==> config.mk <==
export PLATFORM = asap7
export DESIGN_NAME = digit_counter_ctrl_flat
export DESIGN_NICKNAME = d
export VERILOG_FILES = /design/src/rtl/digit_counter_ctrl_if.sv /design/src/rtl/digit_counter_ctrl.sv /design/src/flat_wrapper.sv
export SDC_FILE = /design/constraint.sdc
export NUM_CORES = 1
export LEC_CHECK = 0
export ABC_AREA = 1
export ABC_CLOCK_PERIOD_IN_PS = 260
export BUFFER_PORTS_ARGS = -buffer_cell BUFx2_ASAP7_75t_R
export CAP_MARGIN = 10
export CORE_ASPECT_RATIO = 0.5
export CORE_MARGIN = 1.2
export CORE_UTILIZATION = 56
export CORNER = TC
export CTS_CLUSTER_DIAMETER = 8
export CTS_CLUSTER_SIZE = 25
export DETAILED_ROUTE_END_ITERATION = 10
export PLACE_DENSITY = 0.79
export SLEW_MARGIN = 5
export SYNTH_ARGS = -nofsm -noshare
export SYNTH_HDL_FRONTEND = slang
export SYNTH_SLANG_ARGS = --single-unit
==> constraint.sdc <==
# times in ps, capacitances in fF
create_clock -name clk -period 260 [get_ports clk]
set_clock_uncertainty 10 [all_clocks]
set_input_delay 39 -clock clk [delete_from_list [all_inputs] [get_ports clk]]
set_output_delay 39 -clock clk [all_outputs]
set_load 2 [all_outputs]
==> src/rtl/digit_counter_ctrl_if.sv <==
// Control/status bundle between a digit counter and its driver.
// The master drives controls; the slave (counter) drives digit/tick/carry.
interface digit_counter_ctrl_if;
  logic       run;
  logic       dir;
  logic       step_btn;
  logic       load;
  logic [3:0] load_value;
  logic [3:0] digit;
  logic       tick;
  logic       carry;

  modport master (
    output run, dir, step_btn, load, load_value,
    input  digit, tick, carry
  );

  modport slave (
    input  run, dir, step_btn, load, load_value,
    output digit, tick, carry
  );
endinterface

==> src/rtl/digit_counter_ctrl.sv <==
// Modulo-(MAX_DIGIT+1) up/down BCD digit with prescaled tick,
// debounced step button, synchronous load and carry/borrow out.
module digit_counter_ctrl #(
  parameter int TICK_DIV        = 50000000,
  parameter int DEBOUNCE_CYCLES = 500000,
  parameter int MAX_DIGIT       = 5
) (
  input logic                 clk,
  input logic                 rst,
  digit_counter_ctrl_if.slave bus
);

  localparam int PW = $clog2(TICK_DIV);
  localparam int CW = $clog2(DEBOUNCE_CYCLES + 1);

  localparam logic [PW-1:0] PRE_LAST = PW'(TICK_DIV - 1);
  localparam logic [CW-1:0] DB_MAX   = CW'(DEBOUNCE_CYCLES);
  localparam logic [3:0]    DMAX     = 4'(MAX_DIGIT);

  typedef enum logic [1:0] {
    IDLE,
    PRESS_WAIT,
    PRESSED,
    RELEASE_WAIT
  } db_state_e;

  logic          s1_q, s2_q;
  db_state_e     st_q, st_d;
  logic [CW-1:0] cnt_q, cnt_d;
  logic [PW-1:0] pre_q, pre_d;
  logic [3:0]    digit_q, digit_d;
  logic          carry_q, carry_d;
  logic          tick_q;
  logic          step_pulse;
  logic          tick_evt;
  logic          adv;
  logic          btn_s;

  assign btn_s    = s2_q;
  assign tick_evt = bus.run && (pre_q == PRE_LAST);
  assign adv      = tick_evt || step_pulse;

  always_comb begin
    st_d       = st_q;
    cnt_d      = cnt_q;
    step_pulse = 1'b0;
    case (st_q)
      IDLE: begin
        if (btn_s) begin
          st_d  = PRESS_WAIT;
          cnt_d = CW'(1);
        end
      end
      PRESS_WAIT: begin
        if (!btn_s) begin
          st_d  = IDLE;
          cnt_d = '0;
        end else if (cnt_q == DB_MAX) begin
          st_d       = PRESSED;
          cnt_d      = '0;
          step_pulse = 1'b1;
        end else begin
          cnt_d = cnt_q + CW'(1);
        end
      end
      PRESSED: begin
        if (!btn_s) begin
          st_d  = RELEASE_WAIT;
          cnt_d = CW'(1);
        end
      end
      RELEASE_WAIT: begin
        // A bounce back high re-enters PRESSED silently
        if (btn_s) begin
          st_d  = PRESSED;
          cnt_d = '0;
        end else if (cnt_q == DB_MAX) begin
          st_d  = IDLE;
          cnt_d = '0;
        end else begin
          cnt_d = cnt_q + CW'(1);
        end
      end
      default: begin
        st_d  = IDLE;
        cnt_d = '0;
      end
    endcase
  end

  always_comb begin
    pre_d = pre_q;
    if (bus.run) begin
      pre_d = (pre_q == PRE_LAST) ? '0 : pre_q + PW'(1);
    end
  end

  always_comb begin
    digit_d = digit_q;
    carry_d = 1'b0;
    if (bus.load) begin
      digit_d = (bus.load_value > DMAX) ? DMAX : bus.load_value;
    end else if (adv && !bus.dir) begin
      digit_d = (digit_q == DMAX) ? 4'd0 : digit_q + 4'd1;
      carry_d = (digit_q == DMAX);
    end else if (adv) begin
      digit_d = (digit_q == 4'd0) ? DMAX : digit_q - 4'd1;
      carry_d = (digit_q == 4'd0);
    end
  end

  always_ff @(posedge clk) begin
    if (rst) begin
      s1_q    <= 1'b0;
      s2_q    <= 1'b0;
      st_q    <= IDLE;
      cnt_q   <= '0;
      pre_q   <= '0;
      digit_q <= 4'd0;
      carry_q <= 1'b0;
      tick_q  <= 1'b0;
    end else begin
      s1_q    <= bus.step_btn;
      s2_q    <= s1_q;
      st_q    <= st_d;
      cnt_q   <= cnt_d;
      pre_q   <= pre_d;
      digit_q <= digit_d;
      carry_q <= carry_d;
      tick_q  <= tick_evt;
    end
  end

  assign bus.digit = digit_q;
  assign bus.tick  = tick_q;
  assign bus.carry = carry_q;

endmodule

==> src/flat_wrapper.sv <==
// flat-port wrapper written by rule: the top's interface ports become plain ports
module digit_counter_ctrl_flat 
#(
  parameter int TICK_DIV        = 50000000,
  parameter int DEBOUNCE_CYCLES = 500000,
  parameter int MAX_DIGIT       = 5
)
  (clk, rst, bus_run, bus_dir, bus_step_btn, bus_load, bus_load_value, bus_digit, bus_tick, bus_carry);
  digit_counter_ctrl_if bus_i ();
  input logic clk;
  input logic rst;
  input wire logic [$bits(bus_i.run)-1:0] bus_run;
  input wire logic [$bits(bus_i.dir)-1:0] bus_dir;
  input wire logic [$bits(bus_i.step_btn)-1:0] bus_step_btn;
  input wire logic [$bits(bus_i.load)-1:0] bus_load;
  input wire logic [$bits(bus_i.load_value)-1:0] bus_load_value;
  output wire logic [$bits(bus_i.digit)-1:0] bus_digit;
  output wire logic [$bits(bus_i.tick)-1:0] bus_tick;
  output wire logic [$bits(bus_i.carry)-1:0] bus_carry;
  assign bus_i.run = bus_run;
  assign bus_i.dir = bus_dir;
  assign bus_i.step_btn = bus_step_btn;
  assign bus_i.load = bus_load;
  assign bus_i.load_value = bus_load_value;
  assign bus_digit = bus_i.digit;
  assign bus_tick = bus_i.tick;
  assign bus_carry = bus_i.carry;
  digit_counter_ctrl #(.TICK_DIV(TICK_DIV), .DEBOUNCE_CYCLES(DEBOUNCE_CYCLES), .MAX_DIGIT(MAX_DIGIT)) u_core (.clk(clk), .rst(rst), .bus(bus_i));
endmodule
---- Yosys cells after proc, flatten, opt, wreduce, memory -nomap -nowiden ----
Cells that the tools add are included.
word-level totals
  output and inout bits ................... 6
  register bits ........................... 55
cells by class
  reduce and logical (&&, ||, !) cells .... 10
  multiplexer cells ....................... 25
  $lt $le $gt $ge ......................... 1
  add/subtract/negate cells ............... 4
  equal/unequal tests ..................... 10
operators with widths
  cell                                                                              number
  19-bit two-way mux                                                                5
  19-bit case mux with 4 select lines                                               1
  26-bit by 1-bit adder with 26-bit output (second input constant)                  1
  26-bit == test (second input constant)                                            1
  26-bit two-way mux                                                                1
  4-bit two-way mux                                                                 6
  19-bit by 1-bit adder with 19-bit output (second input constant)                  1
  19-bit == test (second input constant)                                            1
  2-bit two-way mux                                                                 6
  2-bit case mux with 4 select lines                                                1
  1-bit two-way mux                                                                 5
  4-bit by 1-bit adder with 4-bit output (second input constant)                    1
  2-bit == test (second input constant)                                             2
  4-bit by 3-bit == test with 1-bit output (second input constant)                  1
  4-bit by 3-bit greater-than comparator with 1-bit output (second input constant)  1
  4-bit zero test                                                                   1
  4-bit AND reduction                                                               1
  4-bit by 1-bit subtractor with 4-bit output (second input constant)               1
  3-bit by 1-bit != test with 1-bit output (second input constant)                  1
  3-bit != test (second input constant)                                             1
  3-bit nonzero test                                                                1
  2-bit by 1-bit == test with 1-bit output (second input constant)                  1
  1-bit logical AND                                                                 2
  2-bit zero test                                                                   1
  other kinds (6)                                                                   6

---- Depth between registers and ports, before layout ----
Gate-level depths: netlist of the first run.
  depth after elaboration ................. 8
  depth in mapped cells ................... 12
  mapped depth without buffers ............ 11

---- Worst setup path before layout of the first run ----
No wires, ideal clock.
  kind .................................... reg-to-reg
  start ................................... reg u_core.pre_q[5]
  end ..................................... reg u_core.pre_q[21]
  required time ........................... 229.6 ps
  setup time .............................. 20.4 ps
  clock period less this slack ............ 285.4 ps
  arrival ................................. 255.0 ps
  path slack .............................. -25.4 ps
  stages on the path, launching flop included .. 11
  cells stage by stage .................... DFFHQNx1 -> NOR2x2 -> NAND2x2 -> NOR2x2 -> NAND2x2 -> NOR2x1 -> AND3x2 -> NAND2x2 -> NOR2x1 -> AND2x2 -> NOR2x2
between the ends
  word-level cells in the longest chain between the ends .. 2
  elaborated cells on any way between the ends .. 3
  those cells by class .................... add/sub (1); eq/ne (1); mux (1)
ends and longest elaborated chain
  what                                                                               line                       text
  from (decl)                                                                        digit_counter_ctrl.sv:30   logic [PW-1:0] pre_q, pre_d;
  from (signal assigned)                                                             digit_counter_ctrl.sv:127  pre_q <= pre_d;
  26-bit by 1-bit adder with 26-bit output / 26-bit == test (equally long branches)  digit_counter_ctrl.sv:94   pre_d = (pre_q == PRE_LAST) ? '0 : pre_q + PW'(1);
  26-bit two-way mux (*)                                                             digit_counter_ctrl.sv:94
Mark *: on every way between the ends. The rest lies on a longest branch, timed or not.
A chain may end at the register's enable or synchronous reset.

---- Final worst setup path of the first run ----
  start ................................... reg u_core.pre_q[0]
  end ..................................... reg u_core.pre_q[21]
The elaborated chain is that of the path after synthesis.

==> flow_metrics.py, run 1 <==
metrics = {
    "run_status": {
        "status": "complete, but fails checks",
        "violations": "negative setup slack",
    },
    "critical_path": {
        "slowest_stage": "DFFHQNx1",
        "crit_top_cell": "NOR2x2",
        "crit_family": "simple AND/OR/NAND/NOR gates",
        "critPathBufInv": 0,
        "cp_data_arrival_time_ps": 323,
        "r2r-start": "u_core.pre_q[0]$_SDFFE_PP0P_",
        "cp_data_required_time_ps": 301,
        "path_cells": "NOR2x2 -> NAND2x2 -> NOR2x2 -> NAND2x2 -> NOR2x2 -> AND3x4 -> NAND2x2 -> NOR2x1 -> AND2x2 -> NOR2x2",
        "cp_max_fo": 4,
        "rr_worst_depth": 10,
        "path_class": "register to register",
        "reg2reg_to": "u_core.pre_q[21]$_SDFFE_PP0P_",
        "slowest_delay_ps": 68,
        "cp-end-kind": "register",
        "startpoint_type": "register",
        "rrSetupSlack_ps": -23,
    },
    "floorplanning": {
        "die-width_um": 16.5,
        "core-area_um2": 94.8,
        "io_pins": 16,
        "start_util": 0.587,
        "die_h_um": 9.45,
        "row_count": 25,
        "die_area_um2": 156,
    },
    "cts": {
        "cts_buffers": 5,
        "htreeDepth": 2,
        "cts_sinks": 55,
        "clk_pin_slew_ps": 29,
        "cts_tree": "done",
        "clockBufferDepth": 2,
        "clock-root-buffer": "BUFx4",
        "insertion_delay_ps": 62,
    },
    "placed_design": {
        "dp_slack_ps": -21.5,
        "portBuffers": 15,
        "dp_hpwl_um": 808,
        "dp.cells": 629,
        "gp_congestion": 0.570,
        "place_area_um2": 66.3,
    },
    "min_path": {
        "hold_depth": 4,
        "min_to": "u_core.bus.digit[1]$_SDFFE_PP0P_",
        "min_path_type": "primary input to register",
        "worstHoldStart": "bus_load_value[1]",
    },
    "timing": {
        "finalWorstSetupSlack_ps": -22.6,
        "whs_ps": 8.31,
        "hold_viol_final": 0,
        "grt_setup_unrepaired": "true",
        "fmax_ghz": 3.54,
        "period_minus_slack_ps": 283,
        "setup_viol": 29,
        "tightestPinTransition_ps": 72.7,
        "maxSlewViolCount": 0,
        "fin_crit_sh": 1.09,
        "slew_headroom": 0.773,
    },
    "route": {
        "avgViaCountPerCell": 6.50,
        "vias": 4338,
        "dr.max_layer_used": "M5",
        "dr_wl_m3_um": 554,
        "drt-pass1-iter-count": 2,
        "wirelength_mm": 1.10,
        "wl_m2_um": 440,
        "drt-initial-drc-count": 54,
        "wl_m4_um": 77,
        "drcViolationCount": 0,
        "routedWlPerCell_um": 1.64,
        "postRouteAntennaNets": 0,
    },
    "grt": {
        "track_usage": 0.0844,
        "grt_pass1_wl_mm": 1.72,
        "grt_max_degree": 16,
        "grt_overflow": 0,
        "grt_pass1_vias": 3995,
    },
    "run": {
        "drv_cap": 0,
    },
    "logic_synthesis": {
        "postSynthNetCount": 486,
        "synth_seq_cells": 55,
        "synth.cell_area_um2": 55.6,
        "synthCells": 476,
        "ys_warn_count": 1,
        "ys_seq_area_frac": 0.288,
        "avgSynthCellArea_um2": 0.117,
        "yosysUniqueCellTypes": 35,
    },
    "final_layout": {
        "final_nets": 626,
        "syn_to_final_growth_pct": 27.9,
        "drive_above_1_share": 0.415,
        "final_cells": 667,
        "fin_area_um2": 71.1,
        "n_antenna_cell": 0,
    },
    "power": {
        "leakage_uw": 0.0754,
        "vdd_ir_drop_max_mv": 2.70,
        "p_per_area_mw_per_mm2": 6160,
    },
}
-- sequential cells by signal (all words and copies together) (netlist names) --
signal / cells
u_core.btn_s: 1
u_core.bus.carry: 1
u_core.bus.digit: 4
u_core.bus.tick: 1
u_core.cnt_q: 19
u_core.pre_q: 26
u_core.s1_q: 1
u_core.st_q: 2
-- power breakdown --
group          internal, uW  leakage [uW]  switching [uW]
combinational          21.6        0.0623            29.0
sequential              251        0.0122            3.06
clock                  53.0      0.000938            80.2
total                   326        0.0754             112
-- kinds of logic (layout without fill, tap and decap cells) --
| family | count (synthesis) | after routing | synth area share |
|---|---|---|---|
| AOI/OAI and AO/OA | 82 | 82 | 0.161 |
| buffers and inverters | 84 | 225 | 0.0744 |
| and+or+nand+nor | 252 | 252 | 0.468 |
| DFF | 55 | 55 | 0.288 |
| xor gates and xnor gates | 3 | 3 | 0.00865 |
-- through the flow --
step	power, uW	TNS, ps	util
after CTS	438	-193	0.728
final	438	-270	0.751
after detailed placement	313	-355	0.700
after floorplan	300	-231	-
after global routing	448	-676	0.751
after global placement	312	-245	0.700
-- placed cells by master, fill, tap and decap left out, types with 22 or more instances in the layout --
master,Yosys,final
BUFx3,0,112
INVx1,69,62
NAND2x1,61,58
DFFHQNx1,55,53
NOR2x1,57,46
AND3x1,35,33
NOR2x2,14,25
AO21x1,22,22
AOI21x1,22,22
BUFx2,5,22
-- worst max-delay path by stage --
stage | startpoint | endpoint | slack (ps) | depth (start not counted)
global placement | u_core.cnt_q[0]$_SDFFE_PP0P_ | u_core.cnt_q[14]$_SDFFE_PP0P_ | -16 | 8
global route | u_core.pre_q[0]$_SDFFE_PP0P_ | u_core.pre_q[21]$_SDFFE_PP0P_ | -32 | 10
floorplan | u_core.pre_q[0]$_SDFFE_PP0P_ | u_core.pre_q[21]$_SDFFE_PP0P_ | -18 | 10
detailed placement | u_core.cnt_q[0]$_SDFFE_PP0P_ | u_core.cnt_q[18]$_SDFFE_PP0P_ | -22 | 9
CTS | u_core.cnt_q[1]$_SDFFE_PP0P_ | u_core.cnt_q[14]$_SDFFE_PP0P_ | -16 | 8
finish | u_core.pre_q[0]$_SDFFE_PP0P_ | u_core.pre_q[21]$_SDFFE_PP0P_ | -23 | 10
-- synth_stat cells --
cell / instances / area share
INVx1: 69 / 0.054
OR2x2: 3 / 0.0047
AOI221x1: 2 / 0.0073
AND3x4: 1 / 0.0037
BUFx2: 5 / 0.0066
OA21x2: 12 / 0.022
NOR3x2: 1 / 0.0052
AOI22x1: 2 / 0.0052
BUFx6f: 1 / 0.0026
OR4x1: 4 / 0.0073
NAND2x2: 10 / 0.026
NOR3x1: 9 / 0.026
AND5x1: 1 / 0.0021
AO21x1: 22 / 0.035
AND4x1: 6 / 0.011
INVx4: 2 / 0.0031
NAND3x1: 12 / 0.035
AND2x2: 19 / 0.030
OA211x2: 2 / 0.0042
INVx3: 2 / 0.0026
NOR2x1: 57 / 0.090
XNOR2x2: 1 / 0.0029
AND3x2: 5 / 0.0092
XOR2x2: 2 / 0.0058
OR3x1: 11 / 0.017
OAI21x1: 19 / 0.040
AND2x4: 1 / 0.0026
AOI21x1: 22 / 0.046
DFFHQNx1: 55 / 0.29
NOR2x2: 14 / 0.037
NAND3x2: 2 / 0.010
AND3x1: 35 / 0.055
NAND2x1: 61 / 0.096
INVx2: 5 / 0.0052
AO21x2: 1 / 0.0018
-- routing by layer --
metal | GRT usage | up-vias
M7 | 0 | -
M3 | 0.178 | 181
M1 | - | 1809
M4 | 0.0183 | 28
M2 | 0.193 | 2320
M5 | 0.0150 | 0
M6 | 0 | 0
-- final cells by class --
type / instances / area (um^2)
well taps: 50 / 1.46
clock buffers: 8 / 0.816
multi-input cells: 337 / 37.0
flip-flops and latches: 55 / 16.1
repair buffers: 138 / 12.0
fillers: 458 / 23.6
repair inverters: 1 / 0.0583
inverters: 78 / 3.75
-- worst register-to-register path, delay by kind of cell (launching register included) --
kind             cells  stage delay, ps
and+or+nand+nor     10             197
DFF                  1              68
-- timing repair --
item,in CTS,in global routing
setup endpoints to repair,36,43
setup buffers,13,11
hold endpoints to repair,5,1
pin swaps,27,31
cloned,0,1
resized for setup,6,20
hold buffers,5,1
Power figures use the tool's default switching activity.
==> inputs of run 2 (changes only) <==
- SKIP_LAST_GASP: not set -> 1
==> flow_metrics.py, run 2 (synthesized netlist as in run 1, its figures left out) <==
metrics = {
    "route": {
        "wirelength_mm": 1.09,
        "wl_m2_um": 425,
        "drt-initial-drc-count": 54,
        "postRouteAntennaNets": 0,
        "drt-pass1-iter-count": 2,
        "routedWlPerCell_um": 1.63,
        "vias": 4347,
        "drcViolationCount": 0,
        "avgViaCountPerCell": 6.52,
        "wl_m4_um": 82,
        "dr_wl_m3_um": 556,
    },
    "timing": {
        "whs_ps": 7.99,
        "fin_crit_sh": 1.09,
        "hold_viol_final": 0,
        "grt_setup_unrepaired": "true",
        "period_minus_slack_ps": 284,
        "fmax_ghz": 3.52,
        "tns_ps": -294,
        "maxSlewViolCount": 0,
        "setup_viol": 31,
        "finalWorstSetupSlack_ps": -24.4,
        "slew_headroom": 0.774,
        "tightestPinTransition_ps": 72.4,
    },
    "power": {
        "vdd_ir_drop_max_mv": 2.97,
        "total_power_uw": 438,
        "p_per_area_mw_per_mm2": 6160,
        "leakage_uw": 0.0752,
    },
    "critical_path": {
        "cp_data_required_time_ps": 299,
        "path_cells": "NOR2x2 -> NAND2x2 -> NOR2x2 -> NAND2x2 -> NOR2x2 -> AND3x4 -> NAND2x2 -> NOR2x1 -> AND2x2 -> NOR2x2",
        "critPathBufInv": 0,
        "slowest_delay_ps": 67,
        "cp-end-kind": "register",
        "crit_family": "simple AND/OR/NAND/NOR gates",
        "cp_max_fo": 4,
        "startpoint_type": "register",
        "crit_top_cell": "NOR2x2",
        "cp_data_arrival_time_ps": 323,
        "path_class": "register to register",
        "slowest_stage": "DFFHQNx1",
    },
    "final_layout": {
        "drive_above_1_share": 0.415,
        "fin_area_um2": 71.1,
        "largest_reg_flops": 26,
        "final_nets": 626,
        "top_register": "u_core.pre_q",
        "utilization": 0.750,
        "layout_commonest_cell": "BUFx3",
        "syn_to_final_growth_pct": 27.8,
        "layout_common_cells": "112 x BUFx3, 62 x INVx1, 58 x NAND2x1, 53 x DFFHQNx1, 46 x NOR2x1",
        "n_antenna_cell": 0,
    },
    "cts": {
        "cts_sinks": 55,
        "cts_buffers": 5,
        "cts_tree": "done",
        "htreeDepth": 2,
        "clock-root-buffer": "BUFx4",
        "clk_pin_slew_ps": 29,
        "insertion_delay_ps": 60,
        "clockBufferDepth": 2,
    },
    "grt": {
        "grt_pass1_vias": 3995,
        "grt_overflow": 0,
        "track_usage": 0.0844,
        "grt_max_degree": 16,
        "grt_pass1_wl_mm": 1.72,
    },
    "floorplanning": {
        "die_h_um": 9.45,
        "die-width_um": 16.5,
        "io_pins": 16,
        "core-area_um2": 94.8,
        "start_util": 0.587,
        "row_count": 25,
        "die_area_um2": 156,
    },
    "run_status": {
        "violations": "negative setup slack",
        "status": "complete, but fails checks",
    },
    "placed_design": {
        "portBuffers": 15,
        "dp_hpwl_um": 808,
        "gp_congestion": 0.570,
        "place_area_um2": 66.3,
    },
    "run": {
        "drv_cap": 0,
    },
    "min_path": {
        "min_path_type": "primary input to register",
    },
}
## run 2: repair_timing
action,4_1_cts,5_1_grt
gates cloned,0,1
setup buffers,13,11
setup endpoints to repair,36,43
hold endpoints to repair,5,1
pin swaps,27,28
resized for setup,6,19
hold buffers,5,1
## run 2: layout make-up
cell class | count | area, um^2
inverter | 78 | 3.75
tap | 50 | 1.46
clock buffer | 8 | 0.816
sequential | 55 | 16.1
timing repair buffer | 138 | 12.0
multi-input combinational | 337 | 36.9
fill | 455 | 23.7
timing repair inverter | 1 | 0.0583
## run 2: worst paths after layout
kind,from,end,slack (ps),cells after the start
setup reg to reg,u_core.pre_q[0]$_SDFFE_PP0P_,u_core.pre_q[21]$_SDFFE_PP0P_,-24,10
hold / removal,bus_load_value[1],u_core.bus.digit[1]$_SDFFE_PP0P_,8,4
setup / recovery,u_core.pre_q[0]$_SDFFE_PP0P_,u_core.pre_q[21]$_SDFFE_PP0P_,-24,10
hold reg to reg,u_core.s1_q$_SDFF_PP0_,u_core.btn_s$_SDFF_PP0_,38,1
## run 2: routing by layer
metal / global-route usage / vias to the layer above / part of all wire
M1: - / 1809 / -
M2: 0.193 / 2313 / 0.39
M3: 0.178 / 198 / 0.51
M4: 0.0183 / 27 / 0.075
M5: 0.0150 / 0 / 0.022
M6: 0 / 0 / 0
M7: 0 / - / 0
## run 2: power by group
group	internal, uW	leakage, uW	switching, uW	total, uW
Sequential	251	0.0122	3.01	254
Combinational	21.6	0.0621	29.1	50.8
Clock	52.9	0.000938	79.8	133
Total	326	0.0752	112	438
## run 2: worst min-delay path: cells and delay by family
kind | cells | cell delay (ps)
AOI/OAI and AO/OA | 2 | 22
buffers and inverters | 2 | 35
## run 2: metrics by stage
stage               worst slack (ps)  instances
CTS                            -15.9        655
detailed placement             -21.5        629
floorplan                      -17.7        476
global placement               -16.2        629
finish                         -24.4        667
global route                   -32.1        667
==> inputs of run 3 (changes only) <==
- ABC_AREA: 1 -> not set
- ABC_CLOCK_PERIOD_IN_PS: 260 -> not set
- CORE_UTILIZATION: 56 -> 55
- PLACE_DENSITY: 0.79 -> 0.78
==> flow_metrics.py, run 3 <==
metrics = {
    "final_layout": {
        "syn_to_final_growth_pct": 29.7,
        "largest_reg_flops": 26,
        "drive_above_1_share": 0.447,
        "layout_common_cells": "98 x BUFx3, 55 x DFFHQNx1, 39 x INVx1, 28 x OR3x1, 25 x AND3x1",
        "final_cells": 514,
        "layout_commonest_cell": "BUFx3",
        "n_antenna_cell": 0,
        "top_register": "u_core.pre_q",
        "final_nets": 479,
    },
    "timing": {
        "finalWorstSetupSlack_ps": -64.3,
        "maxSlewViolCount": 0,
        "hold_viol_final": 0,
        "period_minus_slack_ps": 324,
        "fin_crit_sh": 1.25,
        "whs_ps": 6.38,
        "tightestPinTransition_ps": 60.9,
        "setup_viol": 45,
        "tns_ps": -1431,
        "grt_setup_unrepaired": "true",
        "slew_headroom": 0.810,
        "fmax_ghz": 3.08,
    },
    "logic_synthesis": {
        "synthTopCellsByCount": "55 x DFFHQNx1, 39 x INVx1, 28 x OR3x1",
        "postSynthNetCount": 361,
        "synth.area.top_cells": "DFFHQNx1 36%, OR3x1 5.5%, AND3x1 5.1%",
        "synth_ff_type": "DFFHQNx1",
        "ys_warn_count": 1,
        "ys_seq_area_frac": 0.361,
        "avgSynthCellArea_um2": 0.126,
        "synthArstFlopShare": 0,
        "synth.top_cell.area_share": 0.361,
        "synthCells": 351,
        "yosysUniqueCellTypes": 35,
        "synth_seq_cells": 55,
        "yosysTopAreaCell": "DFFHQNx1",
        "synth.cell_area_um2": 44.4,
        "synth.most_common_cell": "DFFHQNx1",
    },
    "route": {
        "wirelength_um": 946,
        "drt-pass1-iter-count": 4,
        "drt-initial-drc-count": 54,
        "avgViaCountPerCell": 7.13,
        "postRouteAntennaNets": 0,
        "drcViolationCount": 0,
        "routedWlPerCell_um": 1.84,
        "vias": 3667,
    },
    "cts": {
        "cts_tree": "done",
        "clockBufferDepth": 2,
        "clk_pin_slew_ps": 30,
        "cts_buffers": 5,
        "clock-root-buffer": "BUFx4",
        "htreeDepth": 2,
        "cts_sinks": 55,
        "insertion_delay_ps": 61,
    },
    "critical_path": {
        "rr_worst_depth": 6,
        "path_class": "register to register",
        "cp-end-kind": "register",
        "cp_data_required_time_ps": 300,
        "cp_data_arrival_time_ps": 364,
        "startpoint_type": "register",
        "cp_max_fo": 4,
    },
    "grt": {
        "grt_overflow": 0,
        "grt_pass1_wl_mm": 1.54,
        "grt_max_degree": 17,
        "track_usage": 0.0881,
        "gr-usage-m4": 0.0205,
        "grt_use_m3": 0.199,
        "grt_pass1_vias": 3484,
        "grtUsagem2": 0.182,
        "gr-max-usage-layer": "M3",
    },
    "floorplanning": {
        "row_count": 22,
        "die_area_um2": 132,
        "core-area_um2": 75.1,
        "io_pins": 16,
        "die_h_um": 8.75,
        "start_util": 0.591,
        "die-width_um": 15.1,
    },
    "placed_design": {
        "gp_congestion": 0.589,
        "portBuffers": 15,
        "dp.cells": 483,
        "dp_slack_ps": -65.7,
        "dp_hpwl_um": 673,
    },
    "power": {
        "leakage_uw": 0.0651,
        "vdd_ir_drop_max_mv": 3.76,
        "p_per_area_mw_per_mm2": 7700,
    },
    "min_path": {
        "min_path_type": "primary input to register",
        "hold_depth": 4,
    },
    "run_status": {
        "violations": "negative setup slack",
        "status": "complete, but fails checks",
    },
    "run": {
        "drv_cap": 0,
    },
}
==> run 3: final timing paths <==
check                                                  start                                to  slack [ps]
worst max-delay path            u_core.pre_q[0]$_SDFFE_PP0P_     u_core.pre_q[19]$_SDFFE_PP0P_         -64
worst min-delay path                       bus_load_value[0]  u_core.bus.digit[0]$_SDFFE_PP0P_           6
worst max register to register  u_core.pre_q[0]$_SDFFE_PP0P_     u_core.pre_q[19]$_SDFFE_PP0P_         -64
worst min register to register        u_core.s1_q$_SDFF_PP0_           u_core.btn_s$_SDFF_PP0_          37
==> run 3: worst max-delay path, cell delays in order, from the launching register on <==
cell and delay (ps):
DFFHQNx1 58, OR4x1 46, OR5x1 59, OR4x1 46, OR3x1 37, XOR2x2 37, AND2x2 19
==> run 3: routing by layer <==
metal | part of all wire | wire length, um
M7 | 0 | 0
M6 | 0 | 0
M5 | 0.026 | 25
M4 | 0.069 | 65
M3 | 0.54 | 510
M2 | 0.36 | 343
==> run 3: final cells by class <==
class                           instances  area [um^2]
Fill cell                             337         17.5
Clock inverter                          1       0.0729
Multi-Input combinational cell        244         26.6
Clock buffer                            7        0.831
Inverter                               39         1.71
Sequential cell                        55         16.0
Timing Repair Buffer                  124         11.1
Tap cell                               44         1.28
==> run 3: power by group <==
group / internal, uW / leakage [uW] / total, uW / switching, uW
Combinational: 23.6 / 0.0519 / 48.2 / 24.5
Sequential: 252 / 0.0121 / 254 / 2.40
Clock: 59.9 / 0.00112 / 141 / 81.0
Total: 335 / 0.0651 / 443 / 108
==> run 3: logic make-up after synthesis <==
group | count (synthesis) | share of synthesized area
AO/OA/AOI/OAI | 49 | 0.139
XOR/XNOR | 17 | 0.0621
buffers and inverters | 53 | 0.0638
flip-flops | 55 | 0.361
AND/OR/NAND/NOR | 177 | 0.373
==> run 3: metrics by stage <==
stage	utilization	instance area (um^2)	total power (uW)
global placement	0.717	53.8	309
finish	0.767	57.5	443
global route	0.767	57.5	452
CTS	0.760	57.0	441
floorplan	-	45.0	298
detailed placement	0.717	53.8	310
==> run 3: timing repair <==
| action | 4_1_cts | 5_1_grt |
|---|---|---|
| setup endpoints to repair | 45 | 45 |
| pin swaps | 36 | 20 |
| hold endpoints to repair | 2 | 0 |
| resized for setup | 11 | 3 |
| setup buffers | 16 | 6 |
| gates cloned | 1 | 0 |
| hold buffers | 3 | 0 |
